--- config.mk ---
export PLATFORM = ihp-sg13g2
export DESIGN_NAME = lc3b_mem_arbiter
export DESIGN_NICKNAME = d
export VERILOG_FILES = /design/src/rtl/lc3b_mem_arbiter.sv
export SDC_FILE = /design/constraint.sdc
export NUM_CORES = 1
export LEC_CHECK = 0
export BUFFER_PORTS_ARGS = -buffer_cell sg13g2_buf_4
export CAP_MARGIN = 40
export CORE_MARGIN = 22
export CORE_UTILIZATION = 45
export DETAILED_ROUTE_END_ITERATION = 10
export GPL_ROUTABILITY_DRIVEN = 1
export PLACE_DENSITY = 0.73
export SLEW_MARGIN = 40
export SYNTH_ARGS = -nofsm -noshare
export SYNTH_HDL_FRONTEND = slang
export SYNTH_SLANG_ARGS = --single-unit
--- constraint.sdc ---
create_clock -name clk -period 2.6 [get_ports clk]
set_clock_uncertainty 0.05 [all_clocks]
set_input_delay 0.26 -clock clk [delete_from_list [all_inputs] [get_ports clk]]
set_output_delay 0.26 -clock clk [all_outputs]
set_load 0.01 [all_outputs]
--- src/rtl/lc3b_mem_arbiter.sv ---
// Shared memory-port arbiter for the LC-3b FE/MEM stages: one transaction at a time, data over fetch.
// Optional fetch starvation guard enabled by defining LC3B_ARB_STARVE_GUARD_EN.
module lc3b_mem_arbiter #(
  parameter int unsigned MEM_LATENCY  = 5,
  parameter int unsigned STARVE_LIMIT = 4
) (
  input  logic        clk,
  input  logic        reset,
  input  logic        i_req,
  input  logic [15:0] i_addr,
  output logic [15:0] i_rdata,
  output logic        i_ready,
  input  logic        d_req,
  input  logic        d_we,
  input  logic        d_byte,
  input  logic [15:0] d_addr,
  input  logic [15:0] d_wdata,
  output logic [15:0] d_rdata,
  output logic        d_ready,
  output logic        mem_en,
  output logic [1:0]  mem_we,
  output logic [14:0] mem_addr,
  output logic [15:0] mem_wdata,
  input  logic [15:0] mem_rdata,
  output logic        arb_busy
);

  typedef enum logic [1:0] {IDLE, BUSY, DONE} state_t;
  typedef enum logic {FETCH, DATA} owner_t;

  localparam logic [3:0] CNT_INIT = 4'(MEM_LATENCY - 1);

  state_t      state, state_next;
  owner_t      owner;
  logic [3:0]  cnt;
  logic [14:0] cap_addr;
  logic        cap_we;
  logic        cap_byte;
  logic        cap_lsb;
  logic [15:0] cap_wdata;
  logic        grant_d;
  logic        grant_i;
  logic        force_fetch;
  logic        unused_addr_lsb;

  assign unused_addr_lsb = i_addr[0];

`ifdef LC3B_ARB_STARVE_GUARD_EN
  logic [3:0] starve;

  assign force_fetch = i_req && (starve == 4'(STARVE_LIMIT));

  // Counts data grants that left a waiting fetch behind; any other grant clears it.
  always_ff @(posedge clk) begin
    if (reset) begin
      starve <= '0;
    end else if (grant_d) begin
      starve <= i_req ? starve + 4'd1 : '0;
    end else if (grant_i) begin
      starve <= '0;
    end
  end
`else
  localparam int unsigned UNUSED_STARVE_LIMIT = STARVE_LIMIT;
  assign force_fetch = 1'b0;
`endif

  assign grant_d = (state == IDLE) && d_req && !force_fetch;
  assign grant_i = (state == IDLE) && i_req && !grant_d;

  always_comb begin
    state_next = state;
    case (state)
      IDLE:    if (grant_d || grant_i) state_next = BUSY;
      BUSY:    if (cnt == 4'd0) state_next = DONE;
      DONE:    state_next = IDLE;
      default: state_next = IDLE;
    endcase
  end

  always_ff @(posedge clk) begin
    if (reset) begin
      state     <= IDLE;
      owner     <= FETCH;
      cnt       <= '0;
      cap_addr  <= '0;
      cap_we    <= 1'b0;
      cap_byte  <= 1'b0;
      cap_lsb   <= 1'b0;
      cap_wdata <= '0;
      i_rdata   <= '0;
      d_rdata   <= '0;
    end else begin
      state <= state_next;
      case (state)
        IDLE: begin
          if (grant_d) begin
            owner     <= DATA;
            cnt       <= CNT_INIT;
            cap_addr  <= d_addr[15:1];
            cap_we    <= d_we;
            cap_byte  <= d_byte;
            cap_lsb   <= d_addr[0];
            // Byte stores replicate the byte onto both lanes; the lane enable picks the half.
            cap_wdata <= d_byte ? {d_wdata[7:0], d_wdata[7:0]} : d_wdata;
          end else if (grant_i) begin
            owner     <= FETCH;
            cnt       <= CNT_INIT;
            cap_addr  <= i_addr[15:1];
            cap_we    <= 1'b0;
            cap_byte  <= 1'b0;
            cap_lsb   <= 1'b0;
            cap_wdata <= '0;
          end
        end
        BUSY: begin
          if (cnt == 4'd0) begin
            if (owner == DATA) d_rdata <= mem_rdata;
            else               i_rdata <= mem_rdata;
          end else begin
            cnt <= cnt - 4'd1;
          end
        end
        default: ;
      endcase
    end
  end

  always_comb begin
    mem_en  = 1'b0;
    mem_we  = '0;
    i_ready = 1'b0;
    d_ready = 1'b0;
    case (state)
      BUSY: begin
        mem_en = 1'b1;
        if ((cnt == 4'd0) && cap_we) begin
          if (!cap_byte)    mem_we = 2'b11;
          else if (cap_lsb) mem_we = 2'b10;
          else              mem_we = 2'b01;
        end
      end
      DONE: begin
        i_ready = (owner == FETCH);
        d_ready = (owner == DATA);
      end
      default: ;
    endcase
  end

  assign mem_addr  = cap_addr;
  assign mem_wdata = cap_wdata;
  assign arb_busy  = (state != IDLE);

endmodule
# After elaboration in Yosys (flattened, before gate mapping)
# Cells that the tools add are included.
[totals]
out_inout_bits = 69
elab_cells = 58
in_bits = 70
regBits = 73
[classes]
n_bitwise = 1
n_addsub = 1
n_reduce_logical = 16
muxes = 24
n_eq_ne = 6
[op_table]
columns = ["operator", "count"]
rows = [
  ["16-bit 2-to-1 mux", 3],
  ["15-bit 2-to-1 mux", 2],
  ["2-bit 2-to-1 mux", 6],
  ["4-bit 2-to-1 mux", 3],
  ["3-bit AND reduction", 3],
  ["1-bit 2-to-1 mux", 8],
  ["4-bit case mux with 2 select lines", 1],
  ["2-bit nonzero test", 3],
  ["1-bit logical AND", 4],
  ["4-bit logical NOT", 1],
  ["2-bit inequality test, second input constant", 2],
  ["2-bit case mux with 2 select lines", 1],
  ["2-bit AND reduction", 2],
  ["4-bit by 1-bit subtractor with 4-bit output, second input constant", 1],
  ["3-bit by 2-bit inequality test with 1-bit output, second input constant", 1],
  ["2-bit by 1-bit == test with 1-bit output, second input constant", 1],
  ["2-bit == test, second input constant", 1],
  ["2-bit logical NOT", 1],
  ["2-bit by 1-bit inequality test with 1-bit output, second input constant", 1],
  ["1-bit logical NOT", 1],
  ["1-bit logical OR", 1],
  ["1-bit NOT", 1],
]

# Longest topological paths before layout
# Gate-level depths: netlist (run 1).
[depth]
ltp_word = 7
depth_mapped = 7
ltp_nobuf = 4

# Worst setup path before layout (run 1)
# Ideal clock, no wire load.
[synth_timing]
path_type = "reg-to-reg"
from = "reg cnt[0]"
to = "reg d_rdata[10]"
n_path_buf = 2
setup_ns = 0.122
path_stages_with_launch = 6
arrival_ns = 0.888
setup_slack_ns = 1.540
synth_period_minus_slack_ns = 1.060
t_required_ns = 2.428
path_cell_list = "dfrbpq_1 nor4_2 and3_1 buf_8 buf_8 mux2_1"
[synth_between]
elab_chain_cells = 2
[synth_rtl]
columns = ["element", "line_no", "source"]
rows = [
  ["from (decl)", "35", "logic [3:0] cnt;"],
  ["from (signal assigned)", "121", "cnt <= cnt - 4'd1;"],
  ["4-bit logical NOT", "117", "if (cnt == 4'd0) begin"],
  ["3-bit AND reduction (no line)", "n/a", ""],
  ["to (signal assigned)", "118", "if (owner == DATA) d_rdata <= mem_rdata;"],
  ["to (decl)", "18", "output logic [15:0] d_rdata,"],
]
# Every way passes these cells.
# A chain may end at the register's enable or synchronous reset.

# Worst setup path after layout (run 1)
[layout_timing]
from = "reg state[0]"
to = "out arb_busy"
[layout_between]
elab_chain_cells = 1
[layout_rtl]
columns = ["element", "line_no", "source"]
rows = [
  ["from (decl)", "33", "state_t state, state_next;"],
  ["from (signal assigned)", "94", "state <= state_next;"],
  ["2-bit nonzero test", "153", "assign arb_busy = (state != IDLE);"],
  ["to (decl)", "25", "output logic arb_busy"],
]
# Every way passes these cells.

==> impl_summary.md, run 1 <==
Clock tree
CTS built an H-tree with a depth of 4. The longest clock path from root to sink contains 2 buffers. The number of setup buffers added after CTS is 0. The total of cells resized after clock tree synthesis is 0. In this run the clock root is driven by a sg13g2_buf_4. Clock-pin slew was measured on the worst setup and hold paths at ~0.030 ns. The insertion delay to the later sink of the worst-skew pair is between 0.3 and 0.4 ns.

The number of clock buffers inserted by TritonCTS is 17. The number of buffers inserted by hold repair at cts is 0. The CTS sink count is 73. TritonCTS built the clock tree.

Worst setup path
The number of buffers and inverters on the critical path is 4. The standard cell with the maximum stage delay on the critical path is sg13g2_nor2_1. Traced cell by cell, the critical path runs through nor2_1, inv_1, buf_1, buf_1, buf_4.

The maximum fanout count along the critical path is 8. The kind of critical path is flop to output port. STA classifies the critical path startpoint as a flop. The critical path data required time is 2.29 ns. On the critical path the largest part of the delay comes from buffers and inverters.

Measured in cells, the most critical reg-to-reg path has a length of 5. Counting stages on the worst path, the most repeated cell is sg13g2_buf_1. The maximum single-stage delay on the critical path is ~0.24 ns. The type of destination of the critical path is an output port.

For the worst setup path, the data arrival time is ~1.3 ns. The critical path runs through a total of 5 cells.

Yosys
After synthesis, the cell types taking the most area are sg13g2_dfrbpq_1 53%, sg13g2_mux2_1 14%, sg13g2_nor2b_1 6.9%. The flip-flop cell with the highest count after synthesis is sg13g2_dfrbpq_1. The cell area that synthesis handed to floorplanning was around 6700 sq um. The gate count of the mapped netlist is about 360.

Of all cell types, the one taking the most synthesized area is sg13g2_dfrbpq_1. Ranked by instance count, the synthesized netlist is headed by 73 x sg13g2_dfrbpq_1, 53 x sg13g2_mux2_1, 51 x sg13g2_nor2b_1. For this run, the number of Yosys warnings is 1. Among all cell types in the netlist, the one instantiated most often is sg13g2_dfrbpq_1.

Sequential elements use a little over half of the synthesized area. The number of distinct library cell variants in the gate-level netlist after synthesis is 29. The per-instance average area after synthesis is 18.7 sq um.

The share of the synthesized area in the top cell type is 53.3%. In this run, synthesis produced a sequential element count of 73.

GRT
The sum of overflow across all layers after global routing is 0. The number of global-route vias before repair is 3528. Entering global routing, the biggest net connects 17 pins. The aggregate global-route resource usage is between 7 and 8%. The first global-routing pass estimated around 23000 um of wire. The number of antenna violations at the first check in global routing is 0.

Floorplanning
The core area is ~15000 sq um. The area enclosed by the die boundary is 27600 sq um. The initial standard-cell utilization of the core is a little under half. The tap cell count is 0.

The number of placement rows is 32. For this design the top-level I/O count stands at 139. From left edge to right edge, the die measures about 170 um. The height of the die is about 170 um.

Layout
The layout-stage area growth over the synthesis result is 43.5%. The post-route netlist has about a quarter of its cells at a drive strength greater than 1. The repair_antennas step left the layout with diodes totalling 0. For this run, the number of standard cells in the final layout without fillers is 600.

The net count of the finished layout is about 670.

Pwr
The fraction of power spent switching nets is around a fifth. The maximum VDD drop is between 8 and 9 mV. Combinational cells account for between 10% and 20% of the total power. Of the total power, registers draw 57.5%. Summed over all nets, the switching power comes to around 550 uW. The reported leakage power is about 0.4 uW. Cell internal power was estimated by the tool at roughly 2400 uW. Dividing total power by cell area gives a power density of around 300 nW/um^2.

The share of power burned in the clock network is 26.5%.

Timing
For the final routed database, the setup TNS stands at 0 ns. The number of endpoints with negative hold slack in the final report is 0. The post-layout minimum cycle time is 1.64 ns.

Setup repair after global routing left no endpoint under its margin. The max-fanout violation count is 1. The total setup violations reported at the end of the flow is 0.

The post-route clock period utilization is about 63%. The measured slew at the worst slew-check pin is ~0.30 ns. The count of final max-slew check failures is 0. Headroom to the max-slew limit came out at around nine tenths. The maximum achievable frequency is just over 600 MHz.

Hold path
The min-delay analysis places its worst path in the category primary input to flop. The worst hold path was traced through 3 stages.

Routing
Using the TritonRoute via totals, the vias-per-cell ratio works out to ~5.3. The pre-antenna-repair detailed-routing pass consisted of 4 iterations. In the routed design, unresolved DRC markers number 0. The first-iteration detailed-routing DRC count is slightly above 90.

The post-route antenna net violation count is 0. The detailed-route wire length is about 15000 um. The count of vias placed by the detailed router is ~3.2k. The detail-routed net length per standard cell is 24.4 um.

Run status
The checks that failed: fanout limit. The run finished, with violations left.

Placement
The instance count after placement with tap cells included is between 500 and 600. The wire-length estimate of the detail-placed layout is between 10000 and 15000 um. The count of buffers from port buffering is 137.

The placer congestion estimate is 0.577.

Job
Across the run, the number of max-cap violations was 0.
worst paths after layout:
kind         slack, ns           end         from
min               0.07  mem_wdata[1]   d_wdata[1]
min reg2reg       0.24   mem_addr[5]  mem_addr[5]
max               0.96      arb_busy     state[0]
max reg2reg       1.05    d_rdata[9]       cnt[0]
worst register-to-register path: stages, from the launching register on:
cell	delay, ns
sg13g2_dfrbpq_1	0.21
sg13g2_nor4_2	0.25
sg13g2_and3_1	0.23
sg13g2_buf_1	0.21
sg13g2_buf_1	0.26
sg13g2_mux2_1	0.21
cell families (layout without fill, tap and decap cells):
| kind of cell | count (synthesis) | count (layout) | synth area share (%) |
|---|---|---|---|
| buffers and inverters | 39 | 208 | 5.28 |
| muxes | 53 | 53 | 14.3 |
| AOI/OAI and AO/OA | 69 | 69 | 9.69 |
| other | 1 | 73 | 0.108 |
| and+or+nand+nor | 124 | 124 | 17.3 |
| DFF | 73 | 73 | 53.3 |
power groups by stage:
stage,Clock (uW),Sequential [uW],Combinational (uW)
3_5_place_dp,0,1700,471
3_3_place_gp,0,1700,466
2_1_floorplan,0,1700,250
4_1_cts,794,1680,473
6_report,774,1680,468
5_1_grt,838,1690,514
state kept, by name (all words and copies together), names as in the netlist:
name / count
cnt: 4
cap_byte: 1
i_rdata: 16
cap_lsb: 1
mem_wdata: 16
state: 2
owner: 1
mem_addr: 15
d_rdata: 16
cap_we: 1
final cells by class:
cell class,instances,area (sq um)
clock buffer,17,392
multi-input combinational,246,2770
timing repair buffer,178,2290
fill,733,5120
sequential,73,3580
inverter,6,34.5
tie,73,530
clock inverter,7,38.1
metal layers:
layer   up-vias  global-route usage, %  routed length (um)
Metal3       27                   12.9                7340
Metal4        0                      0                 115
Metal2     1410                   17.0                7210
Metal1     1716                      -                   -
Metal5        -                      0                   0
placed cells by master (no fill, tap or decap):
cell             synthesis  layout
sg13g2_a21oi_1          38      38
sg13g2_and3_1            2       2
sg13g2_buf_1            24      41
sg13g2_inv_1             5      12
sg13g2_nor3_1           26      26
sg13g2_buf_8             4      16
sg13g2_tiehi             1      73
sg13g2_nand2b_1          2       2
sg13g2_and2_1            1       1
sg13g2_or3_1             1       1
sg13g2_a221oi_1          1       1
sg13g2_buf_4             1     138
sg13g2_and4_1            1       1
sg13g2_nor2b_1          51      51
sg13g2_a22oi_1           2       2
sg13g2_nor4_1            1       1
sg13g2_nor4_2            1       1
sg13g2_nand2b_2          1       1
sg13g2_nand3b_1          4       4
sg13g2_o21ai_1          24      24
sg13g2_dfrbpq_1         73      73
sg13g2_mux2_1           53      53
sg13g2_inv_2             1       1
sg13g2_or2_1             2       2
sg13g2_nand2_1           5       5
sg13g2_a21o_1            4       4
sg13g2_nor2_1            5       5
sg13g2_nand3_1          21      21
metrics by stage:
| step | utilization, % | cell area (sq um) | setup WS, ns | hold slack (ns) | total power [uW] |
|---|---|---|---|---|---|
| finish | 65.3 | 9630 | 0.960 | 0.0657 | 2920 |
| global route | 65.3 | 9630 | 0.801 | 0.0557 | 3040 |
| CTS | 65.3 | 9630 | 0.933 | 0.0553 | 2950 |
| detailed placement | 62.4 | 9200 | 1.03 | 0.239 | 2170 |
| global placement | 62.4 | 9200 | 1.05 | 0.234 | 2160 |
| floorplan | - | 7230 | 1.54 | 0.231 | 1950 |
Note: power is estimated with default switching activity, not from simulation.
==> run 2: changes to the inputs <==
==> constraint.sdc (replaced) <==
create_clock -name clk -period 1.6 [get_ports clk]
set_clock_uncertainty 0.05 [all_clocks]
set_input_delay 0.16 -clock clk [delete_from_list [all_inputs] [get_ports clk]]
set_output_delay 0.16 -clock clk [all_outputs]
set_load 0.01 [all_outputs]
==> run 2 against run 1 <==
Against the previous run:
- the flow still finishes with violations (fanout limit)
- count of clock-buffer cells in the layout unchanged
- largest power group unchanged
- first-iteration DRC count grew 24%
- via count decreased by 0.57%
- critical path type unchanged
==> impl_summary.md, run 2 (same netlist as run 1, synthesis figures left out) <==
Worst setup path
The maximum fanout count along the critical path is 5. STA puts the critical path data arrival time at around 1.2 ns. The slack of the worst reg-to-reg path is between 0.3 and 0.4 ns.

The critical path data required time is around 1.4 ns. The element type at the critical path start is a flop. The kind of critical path is flop to output port. STA classifies the critical path endpoint as an output port.

Timing
Setup violations remaining at the end of the flow were counted as 0. The sum of negative setup slack is 0 ns. The max-fanout violation count is 1. Setup repair after global routing left no endpoint under its margin. The worst pin sits at a relative slew slack of between 80% and 90%.

The post-route clock period utilization is between 80 and 90%. The number of endpoints with negative hold slack in the final report is 0. The maximum achievable frequency is 717 MHz. The post-layout minimum cycle time is approximately 1.4 ns. At the pin with the least slew margin, the transition time is roughly 0.26 ns.

The count of final max-slew check failures came to 0.

Clock tree
The longest clock path from root to sink contains 2 buffers. Clock-pin slew was measured on the worst setup and hold paths at roughly 0.030 ns. The maximum level of the CTS H-tree is 4. After clock tree synthesis, the setup repair step added 0 buffers. TritonCTS built the clock tree.

The insertion delay to the later sink of the worst-skew pair is around 0.33 ns. Counting the buffers created by CTS gives 17. The CTS sink count is 73.

The clock root buffer master is sg13g2_buf_4.

Placement
The HPWL after detailed placement is 12400 um. The congestion estimate from routability-driven global placement came to 0.579. In this run the tool buffered the top-level ports with approximately 140 buffer cells.

Routing
Dividing the detail-routed wire length by the instance count gives 24.6 um. In the detailed route, the total length drawn on Metal4 is approximately 28 um. The post-route antenna net violation count is 0. The wire length on Metal2 is between 7000 and 8000 um. Summing over every cut layer, the via total after detailed routing is ~3.1k. The first-pass iteration count of the detailed router is 4. For this run, design rule violations remaining after detail routing come to 0. For this block, the routed nets add up to about 15000 um of wire.

The wire length on Metal3 is approximately 7400 um. In the routed layout, each cell is associated on average with a via count of between 5 and 6. The detailed router finished its first iteration with roughly 110 violations.

GRT
The wire length of the first global-routing pass is 23700 um. The sum of overflow across all layers after global routing is 0. The number of antenna violations at the first check in global routing is 0. Global routing consumed, over all layers together, around 7.5% of the routing resources.

The pin count of the biggest net entering global routing is 17. The number of global-route vias before repair is 3512.

Run status
The run finished, with violations left. The checks that failed: fanout limit.

Layout
The number of inserted diodes is 0. In the layout the commonest cells are 138 x sg13g2_buf_4, 73 x sg13g2_dfrbpq_1, 73 x sg13g2_tiehi. The multi-input logic area is around 2800 sq um.

The area growth from synthesis to layout is 47.0%. Cells fill around two thirds of the core in the end. The fraction of final layout cells sized beyond drive strength 1 is around 26%. The net count of the finished layout is approximately 700.

The number of inserted filler cells in the final layout is around 700. The sequential cells in the finished layout cover a total of 3580 sq um. The leading cell type in the layout, fill and taps excluded is sg13g2_buf_4.

Pwr
The design draws around 4800 uW. Across the VDD grid, the largest voltage drop is approximately 5.8 mV. The reported leakage power is around 0.39 uW. The power density of the placed cells is a little under 500 nW/um^2.

Floorplanning
The I/O pin count is around 140. After floorplanning, the core was divided into 32 placement rows. The height of the die is roughly 170 um. The area enclosed by the die boundary is between 20000 and 30000 sq um. Once the floorplan was initialized, standard cells occupied between 40% and 50% of the core. The core area is around 15000 sq um. In this run the horizontal extent of the chip is 166 um. The tap cell count is 0.

Hold path
The class of the most critical hold timing path is primary input to flop.

Job
The max-cap violation count is 0.
## run 2: cell count changes in the layout (fill, tap and decap cells not counted), sizes merged
| cell | before | now |
|---|---|---|
| buf | 195 | 202 |
| dlygate4sd3 | 0 | 11 |
## run 2: power breakdown
group,internal [uW],switching [uW],total [uW]
clock network,766,499,1270
registers,2670,62.4,2730
logic,439,351,791
## run 2: routing by layer
layer	track usage [%]	part of all wire (%)
Metal4	0	0.18
Metal2	17.8	51
Metal5	0	0
Metal3	12.9	49
## run 2: repair_timing
action / 4_1_cts / 5_1_grt
hold buffers: 11 / 0
endpoints found under the hold margin: 12 / 0
resized for setup: 0 / 0
## run 2: path summary, 6_finish.rpt
kind / endpoint / depth (start not counted) / startpoint
worst max-delay path: mem_we[1] / 4 / cnt[0]
worst max register to register: d_rdata[5] / 4 / cnt[0]
worst min register to register: mem_addr[11] / 2 / mem_addr[11]
worst min-delay path: cnt[2] / 4 / reset
## run 2: cell type report
cell class	instances	share of cell area (%)
Inverter	6	0.350
Timing Repair Buffer	196	25.6
Sequential cell	73	36.3
Clock buffer	17	3.97
Clock inverter	7	0.386
Multi-Input combinational cell	246	28.1
Tie cell	73	5.37
## run 2: stage by stage
step                      cell area [sq um]  setup WS (ns)  cells  hold slack, ns
after detailed placement               9250          0.367    583           0.240
final                                  9860          0.206    618          0.0451
after global placement                 9250          0.354    583           0.234
after CTS                              9860          0.176    618          0.0339
after floorplan                        7230          0.540    431           0.224
after global routing                   9860         0.0977    618          0.0197
## run 2: worst max-delay path, stage by stage (launching register included)
cell and delay, ns:
sg13g2_dfrbpq_1 0.21, sg13g2_nor4_2 0.24, sg13g2_nand3_1 0.16, sg13g2_a21oi_1 0.12, sg13g2_buf_4 0.12
==> run 3: changes to the inputs <==
--- a/config.mk
+++ b/config.mk
@@ -11,6 +11,7 @@
 export CORE_UTILIZATION = 45
 export DETAILED_ROUTE_END_ITERATION = 10
 export GPL_ROUTABILITY_DRIVEN = 1
+export HOLD_SLACK_MARGIN = 0.12
 export PLACE_DENSITY = 0.73
 export SLEW_MARGIN = 40
 export SYNTH_ARGS = -nofsm -noshare
==> run 3 against run 2 <==
Against the previous run:
- the run still ends with fanout limit unresolved
- register-to-register slack worse by 0.26 ns
- utilization up 6.2 points
- combinational power up 14%
- total power up 2.4%
- critical path type is now primary input to flop
- critical endpoint is now mem_addr[9]
==> impl_summary.md, run 3 (same netlist as run 1, synthesis figures left out) <==
Run status
The run finished, with violations left. The checks that failed: fanout limit.

Hold path
The worst hold path was traced through 4 stages. The startpoint identified for the worst hold timing path is i_addr[7]. The terminating pin of the worst hold path is mem_addr[6]. The class of the most critical hold timing path is primary input to flop.

Placement
The HPWL after detailed placement is roughly 12000 um. The count of buffers from port buffering is 137. The placer congestion estimate is 0.579.

Timing
The post-route clock period utilization is 96.1%. The total setup violations reported at the end of the flow is 0. In this run the tightest slew margin relative to its limit is approximately 90%.

The post-layout minimum cycle time is 1.54 ns. On the final layout, the worst hold slack is approximately 0.14 ns. Setup repair after global routing left no endpoint under its margin. For this run, the top clock speed supported by timing is ~650 MHz. At the pin with the least slew margin, the transition time is 0.259 ns. The max-fanout violation count is 1. Setup total negative slack on the finished layout was measured at 0 ns. The number of endpoints with negative hold slack in the final report was 0.

The count of final max-slew check failures is 0.

Clock tree
The CTS tree is built. The number of setup buffers added after CTS is 0. The clock passes through at most 2 buffers. The clock reaches the later pin of the worst-skew pair after approximately 0.33 ns.

After clock tree synthesis, the clock-pin slew on the worst setup and hold paths is approximately 0.030 ns. The tree is rooted in a sg13g2_buf_4. The number of clock buffers inserted by TritonCTS is 17.

The maximum level of the CTS H-tree is 4. The CTS sink count is 73.

Worst setup path
In this run the critical register-to-register path is captured at mem_wdata[15]. For the worst setup path, the data required time is around 1.8 ns. The worst reg2reg path depth is 7.

At the worst endpoint, the arrival time is between 1.5 and 2 ns. The kind of critical path is primary input to flop. The maximum fanout count along the critical path is 8. The slack of the worst reg-to-reg path is about 0.09 ns. The worst setup path is launched from a primary input. The worst register-to-register path begins at state[0]. The type of destination of the critical path is a flop.

Floorplanning
The number of placement rows is 32. The x dimension of the die is 166 um. The core region is 14700 sq um. The initial utilization of the core area, before any placement, comes to between 40% and 50%. In this run the vertical extent of the chip is about 170 um. The tap cell count is 0. The area enclosed by the die boundary is around 28000 sq um.

~140 I/O pins were placed.

Pwr
Summing internal, switching and leakage power gives 4900 uW. For this design the static power due to leakage is 0.352 uW. The worst-case IR drop observed on VDD is 4.84 mV.

The power density of the placed cells is approximately 460 nW/um^2.

Layout
The layout-stage area growth over the synthesis result is 60.7%. In the layout the commonest cells are 138 x sg13g2_buf_4, 73 x sg13g2_dfrbpq_1, 73 x sg13g2_tiehi. The fraction of final layout cells sized beyond drive strength 1 is 23.9%. The number of inserted filler cells in the final layout is 620. The number of inserted diodes is 0.

Cells fill ~73% of the core in the end. Summing all multi-input logic gate instances after layout gives 2770 sq um. The net count of the finished layout is between 700 and 800. The leading cell type in the layout, fill and taps excluded is sg13g2_buf_4. Registers take 3580 sq um.

GRT
The aggregate global-route resource usage is under 10%. The first global-routing pass estimated 26200 um of wire. The number of antenna violations at the first check in global routing came to 0. The number of global-route vias before repair is 3857. The pin count of the biggest net entering global routing is 17. The sum of overflow across all layers after global routing is 0.

Routing
The detailed router finished its first iteration with 136 violations. The detailed-route wire length is around 17000 um. The via density per instance is just over 5.

The detail-routed net length per standard cell is 24.9 um. The count of nets left with antenna violations once routing finished came out at 0. The remaining design rule violation count is 0. The count of vias placed by the detailed router is 3428. The first detailed-routing pass ran for 4 iterations.

Job
Across the run, the number of max-cap violations was 0.
run 3: changes by cell type in the layout (fill, tap and decap cells not counted):
cell                  delta
sg13g2_buf_1             -2
sg13g2_buf_2             +2
sg13g2_dlygate4sd3_1    +56
run 3: cell type report:
cell class / instances / share of cell area (%)
tie cells: 73 / 4.92
inverters: 6 / 0.320
flip-flops and latches: 73 / 33.2
clock inverters: 7 / 0.354
clock buffers: 17 / 3.64
repair buffers: 252 / 31.9
multi-input cells: 246 / 25.7
run 3: power by group:
part	internal (uW)	total [uW]	switching [uW]
registers	2670	2740	63.9
clock network	766	1260	499
logic	527	903	376
run 3: metal layers:
metal	GRT usage (%)	routed length, um	vias to the layer above
Metal4	0.0814	229	0
Metal1	-	-	1859
Metal3	13.4	7690	45
Metal5	0	0	-
Metal2	20.7	8830	1524
run 3: what timing repair did:
| action | in CTS | in global routing |
|---|---|---|
| hold buffers | 67 | 0 |
| setup endpoints to repair | 0 | 8 |
| resized for setup | 0 | 2 |
| endpoints found under the hold margin | 70 | 0 |
run 3: worst max-delay path, cell delays in order:
cell                  delay (ns)
sg13g2_dlygate4sd3_1        0.35
sg13g2_buf_4                0.11
sg13g2_buf_2                0.13
sg13g2_buf_2                0.17
sg13g2_mux2_1               0.19
sg13g2_dlygate4sd3_1        0.40
sg13g2_nor3_1               0.13
sg13g2_nor3_1               0.07
run 3: how the worst max path moves through the flow:
| stage | from | to | slack (ns) |
|---|---|---|---|
| 2_1_floorplan | cnt[0] | d_rdata[10] | 0.54 |
| 3_5_place_dp | cnt[0] | d_rdata[0] | 0.37 |
| 5_1_grt | d_req | mem_addr[9] | 0.02 |
| 4_1_cts | d_req | mem_addr[1] | 0.06 |
| 6_report | d_req | mem_addr[9] | 0.06 |
| 3_3_place_gp | cnt[0] | d_rdata[0] | 0.35 |
run 3: per-stage QoR:
stage / area, sq um / setup slack (ns) / cells
after floorplan: 7230 / 0.540 / 431
after global placement: 9250 / 0.354 / 583
after detailed placement: 9250 / 0.367 / 583
after CTS: 10800 / 0.0555 / 674
after global routing: 10800 / 0.0195 / 674
final: 10800 / 0.0628 / 674
